[src/rtl/idct_module.sv]
// 32-point inverse DCT for the MFCC path: buffers one frame of Q4 cepstral
// coefficients, then rebuilds each Q11 log-mel value with one time-shared MAC.
module idct_module #(
    parameter int N     = 32,
    parameter int Q_IN  = 4,
    parameter int Q_OUT = 11
) (
    input  logic               clk,
    input  logic               rst_n,
    input  logic signed [15:0] cep_in_i,
    input  logic               cep_valid_i,
    output logic               cep_ready_o,
    output logic signed [15:0] log_out_o,
    output logic               log_valid_o,
    output logic               log_last_o,
    input  logic               log_ready_i
);

    // Q(IN) * Q15 products carry 15+Q_IN fraction bits; this many are dropped to reach Q_OUT.
    localparam int                 SHIFT = 15 + Q_IN - Q_OUT;
    localparam logic signed [39:0] ROUND = 40'sd1 <<< (SHIFT - 1);
    localparam logic [4:0]         LAST  = 5'(N - 1);
    localparam logic signed [15:0] W_DC  = 16'sd5793;

    typedef enum logic [1:0] {LOAD, MAC, DRAIN, OUT} state_e;

    state_e             state_q, state_d;
    logic [4:0]         k_q, n_q;
    logic signed [15:0] coef_q [N];
    logic signed [39:0] acc_q;
    logic signed [31:0] prod_q;
    logic signed [15:0] log_out_q;
    logic               log_valid_q, log_last_q;

    logic               accept_w;
    logic [6:0]         m_w;
    logic [5:0]         rom_idx_w;
    logic               negate_w;
    logic signed [15:0] cos_w, weight_w;
    logic signed [39:0] sum_w, shifted_w;
    logic signed [15:0] sat_w;

    function automatic logic signed [15:0] cos_rom(input logic [5:0] idx);
        case (idx)
            6'd0:  cos_rom = 16'sd8192;
            6'd1:  cos_rom = 16'sd8182;
            6'd2:  cos_rom = 16'sd8153;
            6'd3:  cos_rom = 16'sd8103;
            6'd4:  cos_rom = 16'sd8035;
            6'd5:  cos_rom = 16'sd7946;
            6'd6:  cos_rom = 16'sd7839;
            6'd7:  cos_rom = 16'sd7713;
            6'd8:  cos_rom = 16'sd7568;
            6'd9:  cos_rom = 16'sd7405;
            6'd10: cos_rom = 16'sd7225;
            6'd11: cos_rom = 16'sd7027;
            6'd12: cos_rom = 16'sd6811;
            6'd13: cos_rom = 16'sd6580;
            6'd14: cos_rom = 16'sd6333;
            6'd15: cos_rom = 16'sd6070;
            6'd16: cos_rom = 16'sd5793;
            6'd17: cos_rom = 16'sd5501;
            6'd18: cos_rom = 16'sd5197;
            6'd19: cos_rom = 16'sd4880;
            6'd20: cos_rom = 16'sd4551;
            6'd21: cos_rom = 16'sd4212;
            6'd22: cos_rom = 16'sd3862;
            6'd23: cos_rom = 16'sd3503;
            6'd24: cos_rom = 16'sd3135;
            6'd25: cos_rom = 16'sd2760;
            6'd26: cos_rom = 16'sd2378;
            6'd27: cos_rom = 16'sd1990;
            6'd28: cos_rom = 16'sd1598;
            6'd29: cos_rom = 16'sd1202;
            6'd30: cos_rom = 16'sd803;
            6'd31: cos_rom = 16'sd402;
            default: cos_rom = 16'sd0;
        endcase
    endfunction

    assign accept_w = cep_valid_i && cep_ready_o;

    // Phase index (2n+1)k wraps naturally at 128, i.e. one full cosine period.
    assign m_w = 7'({n_q, 1'b1}) * 7'(k_q);

    always_comb begin
        rom_idx_w = m_w[5:0];
        negate_w  = 1'b0;
        if (m_w <= 7'd32) begin
            rom_idx_w = m_w[5:0];
        end else if (m_w <= 7'd64) begin
            rom_idx_w = 6'(7'd64 - m_w);
            negate_w  = 1'b1;
        end else if (m_w <= 7'd96) begin
            rom_idx_w = 6'(m_w - 7'd64);
            negate_w  = 1'b1;
        end else begin
            rom_idx_w = 6'(8'd128 - {1'b0, m_w});
        end
    end

    assign cos_w    = cos_rom(rom_idx_w);
    assign weight_w = (k_q == 5'd0) ? W_DC : (negate_w ? -cos_w : cos_w);

    assign sum_w     = acc_q + 40'(prod_q) + ROUND;
    assign shifted_w = sum_w >>> SHIFT;

    always_comb begin
        if (shifted_w > 40'sd32767)
            sat_w = 16'sh7FFF;
        else if (shifted_w < -40'sd32768)
            sat_w = 16'sh8000;
        else
            sat_w = shifted_w[15:0];
    end

    always_ff @(posedge clk or negedge rst_n) begin
        if (!rst_n)
            state_q <= LOAD;
        else
            state_q <= state_d;
    end

    always_comb begin
        state_d = state_q;
        case (state_q)
            LOAD:    if (accept_w && k_q == LAST) state_d = MAC;
            MAC:     if (k_q == LAST) state_d = DRAIN;
            DRAIN:   state_d = OUT;
            OUT:     if (log_ready_i) state_d = (n_q == LAST) ? LOAD : MAC;
            default: state_d = LOAD;
        endcase
    end

    always_comb begin
        cep_ready_o = rst_n && (state_q == LOAD);
        log_out_o   = log_out_q;
        log_valid_o = log_valid_q;
        log_last_o  = log_last_q;
    end

    always_ff @(posedge clk) begin
        if (accept_w)
            coef_q[k_q] <= cep_in_i;
    end

    // The product pipeline lags one cycle, so DRAIN folds the last product in.
    always_ff @(posedge clk or negedge rst_n) begin
        if (!rst_n) begin
            k_q         <= '0;
            n_q         <= '0;
            acc_q       <= '0;
            prod_q      <= '0;
            log_out_q   <= '0;
            log_valid_q <= 1'b0;
            log_last_q  <= 1'b0;
        end else begin
            case (state_q)
                LOAD: begin
                    if (accept_w) begin
                        k_q <= k_q + 5'd1;
                        if (k_q == LAST)
                            n_q <= '0;
                    end
                end
                MAC: begin
                    prod_q <= 32'(coef_q[k_q]) * 32'(weight_w);
                    acc_q  <= (k_q == 5'd0) ? 40'sd0 : acc_q + 40'(prod_q);
                    k_q    <= k_q + 5'd1;
                end
                DRAIN: begin
                    log_out_q   <= sat_w;
                    log_valid_q <= 1'b1;
                    log_last_q  <= (n_q == LAST);
                end
                OUT: begin
                    if (log_ready_i) begin
                        log_valid_q <= 1'b0;
                        log_last_q  <= 1'b0;
                        n_q         <= n_q + 5'd1;
                    end
                end
                default: ;
            endcase
        end
    end

endmodule

[config.mk]
export PLATFORM = asap7
export DESIGN_NAME = idct_module
export DESIGN_NICKNAME = d
export VERILOG_FILES = /design/src/rtl/idct_module.sv
export SDC_FILE = /design/constraint.sdc
export NUM_CORES = 2
export LEC_CHECK = 0
export ABC_AREA = 1
export BUFFER_PORTS_ARGS = -buffer_cell BUFx2_ASAP7_75t_R
export CAP_MARGIN = 20
export CORE_MARGIN = 2
export CORE_UTILIZATION = 55
export CORNER = BC
export CTS_BUF_LIST = BUFx4_ASAP7_75t_R
export DETAILED_ROUTE_END_ITERATION = 10
export PLACE_DENSITY = 0.76
export SLEW_MARGIN = 20
export SYNTH_ARGS = -nofsm -noshare
export SYNTH_HDL_FRONTEND = slang
export SYNTH_SLANG_ARGS = --single-unit
export TNS_END_PERCENT = 50
[constraint.sdc]
# times in ps, capacitances in fF
create_clock -name clk -period 1135 [get_ports clk]
set_clock_uncertainty 10 [all_clocks]
set_input_delay 170.25 -clock clk [delete_from_list [all_inputs] [get_ports clk]]
set_output_delay 170.25 -clock clk [all_outputs]
set_load 0.5 [all_outputs]
==> run_results.csv <==
group,metric,value,unit
place,pre_cts_ws,-24.5,ps
drt,drc,0,
setup_path,crit_slowest_cell,"FAx1",
timing,finalHoldViolCount,0,
setup_path,slowest_delay,50,ps
global_routing,grt_max_degree,101,
finish,nets,5355,
global_routing,grt_pass1_wl,19.1,mm
floorplan,die_area,0.00138,mm^2
drt,vias_per_cell,7.37,
timing,clock.fmax,909,MHz
logic_synthesis,yosysTopAreaCellShare,24.7,%
finish,area_growth_syn_to_layout,3.83,%
drt,drt_wl_total,12.2,mm
drt,ant_nets,0,
drt,drtIter0Drc,979,
timing,relSlewSlack,21.5,%
floorplan,start_util,55.5,%
drt,first_pass_iters,4,
cts,cts_inserted_buffers,103,
timing,final.min_clock_period,1100,ps
cts,clock_sinks,614,
cts,root_buffer,"BUFx4",
setup_path,crit_arrival,1158,ps
logic_synthesis,synthMostInstantiatedCell,"INVx1",
logic_synthesis,ys_top_cells_by_count,"INVx1, NOR2x1, AO21x1, DFFHQNx1, BUFx2",
worst_hold_path,hold_depth,1,
logic_synthesis,synthXorXnorAreaFrac,6.81,%
timing,setup_viol,0,
setup_path,worst_path_most_repeated_cell,"FAx1",
flow_run,cap_viol_max_count,0,
drt,vias,40400,
place,dp.final_hpwl,8.76,mm
global_routing,grtUsageTotal,10.5,%
logic_synthesis,synth-adder-area-share,8.00,%
setup_path,rrSetupSlack,35,ps
setup_path,crit_path_max_fanout,8,
logic_synthesis,syn_area,604,um^2
logic_synthesis,synth_cells,5039,
logic_synthesis,synth-seq-cells,614,
setup_path,crit_start,"k_q[4]",
cts,clk_latency,87,ps
finish,drive_gt1_share,18.6,%
cts,clk_pin_slew,15,ps
logic_synthesis,ys.flop_type,"DFFHQNx1",
logic_synthesis,ys_async_sr_fraction,16.6,%
floorplan,pin_count,39,
drt,wire_per_inst,2.23,um
setup_path,r2r_end,"prod_q[28]",
setup_path,cp-start-kind,"flop",
status,outcome,"completed",
place,gp_congestion,0.622,
cts,cts_tree,"done",
setup_path,critPathCapture,"prod_q[28]",
timing,postLayoutSetupSlackWorst,34.6,ps
timing,drv_slew,0,
setup_path,worst_r2r_path_depth,50,
logic_synthesis,synth_area_leader_cell,"DFFHQNx1",
global_routing,first_global_vias,36900,
timing,worst_slew_pin_slew,251,ps
setup_path,reg2reg_from,"k_q[4]",
cts,htree_num_levels,3,
floorplan,core_area,0.00109,mm^2
finish,antenna_cells,0,
floorplan,num_rows,122,
logic_synthesis,synthSimpleGateAreaFrac,19.7,%
logic_synthesis,yosys_warnings,1,
floorplan,fp.dieH,37.1,um
setup_path,endpoint_kind,"flop",
timing,post-route-period-util,97.0,%
cts,clock_tree.buffer_depth,3,
setup_path,cp.required,1193,ps
place,port_buffers,38,
global_routing,grt-ovfl-total,0,
logic_synthesis,synth_compound_area_share,23.5,%
floorplan,dieWidth,37.1,um
setup_path,crit_type,"flop to flop",
logic_synthesis,ys_types,48,
logic_synthesis,yosys-top-cells-area,"DFFHQNx1, NOR2x1, AO21x1, FAx1, INVx1",
logic_synthesis,synth_seq_area_share,31.1,%
worst_hold_path,hold_path.class,"flop to flop",
logic_synthesis,synth_comb_area_leader,"compound AO/OA/AOI/OAI gates",
logic_synthesis,syn-mean-instance-area,0.120,um^2
==> cell type report <==
type,count,area (um^2)
inverters,1002,44.1
clock buffers,142,14.5
fillers,5625,461
clock inverters,19,1.52
multi-input cells,3134,351
well taps,306,8.92
flip-flops and latches,614,188
tie cells,102,4.46
repair buffers,156,15.1
==> worst min path at each step <==
stage                            to      start
after floorplan           prod_q[8]  prod_q[8]
after global placement    prod_q[8]  prod_q[8]
after detailed placement  prod_q[8]  prod_q[8]
after CTS                 prod_q[8]  prod_q[8]
after global routing      prod_q[8]  prod_q[8]
final                     prod_q[8]  prod_q[8]
==> stage by stage <==
stage               utilization [%]  instances  hold WS, ps  setup TNS (ps)  area, um^2
global route                   57.6       5475         33.7          -0.601         627
finish                         57.6       5475         30.9               0         627
detailed placement             55.5       5257         30.2           -35.2         604
CTS                            57.0       5424         30.8               0         621
global placement               55.5       5257         30.2           -7.24         604
floorplan                         -       5140         27.9               0         608
==> layout by cell type (no fill, tap or decap), types with 6 or more instances in the layout <==
cell type	synthesis	layout
OR4x1	12	12
XNOR2x2	39	39
NAND3x1	20	20
AND3x1	51	51
DFFASRHQNx1	102	102
FAx1	222	222
NOR2x2	11	15
BUFx2	276	38
OR5x1	7	7
INVx2	12	30
XOR2x2	210	210
AO32x1	23	23
NOR3x1	15	15
INVx1	988	984
BUFx6f	4	18
AO21x1	646	645
TIEHIx1	1	102
AOI21x1	126	126
OR2x2	15	15
AOI221x1	8	8
DFFHQNx1	512	512
OAI21x1	61	61
OA21x2	121	121
AO221x1	51	51
NAND2x1	185	184
NAND2x2	12	13
OAI22x1	52	52
AND2x2	179	179
XOR2x1	6	6
BUFx4	0	142
AO22x1	212	212
MAJx2	23	23
AOI22x1	17	17
BUFx3	3	91
BUFx10	0	7
NOR2x1	792	788
==> critical path: cells and delay by family (launching register included) <==
kind,cells,cell delay [ps]
AOI/OAI and AO/OA,13,243
xor gates and xnor gates,6,147
adders and majority gates,7,273
buffers and inverters,11,180
DFF,1,45
and+or+nand+nor,13,174
==> what timing repair did <==
item                       CTS  global route
setup endpoints to repair    4             5
hold buffers                 0             0
pin swaps                    4            32
cloned                       0             0
setup buffers                6            33
gates resized for setup      1             6
==> cell families (layout without fill, tap and decap cells) <==
family | Yosys count | count (layout)
and+or+nand+nor | 1307 | 1307
buffers and inverters | 1290 | 1319
xor gates and xnor gates | 256 | 256
adders and majority gates | 245 | 245
other | 1 | 102
AOI/OAI and AO/OA | 1326 | 1326
DFF | 614 | 614
==> registers in the layout (all words and copies together), names as in the netlist <==
name	flops
log_out_o	16
prod_q	32
state_q	2
log_last_o	1
acc_q	40
log_valid_o	1
k_q	5
coef_q	512
n_q	5
==> per-layer routing <==
metal	GRT usage (%)	routed length [um]	vias to the layer above
M4	1.61	1090	296
M7	0	0	-
M6	0	0	0
M2	23.2	4290	22500
M1	-	-	15400
M5	2.17	355	0
M3	23.5	6490	2144
Power is left out: the tool's default activity adds up to more than one toggle a clock period on the data nets, which glitch-free logic cannot reach.
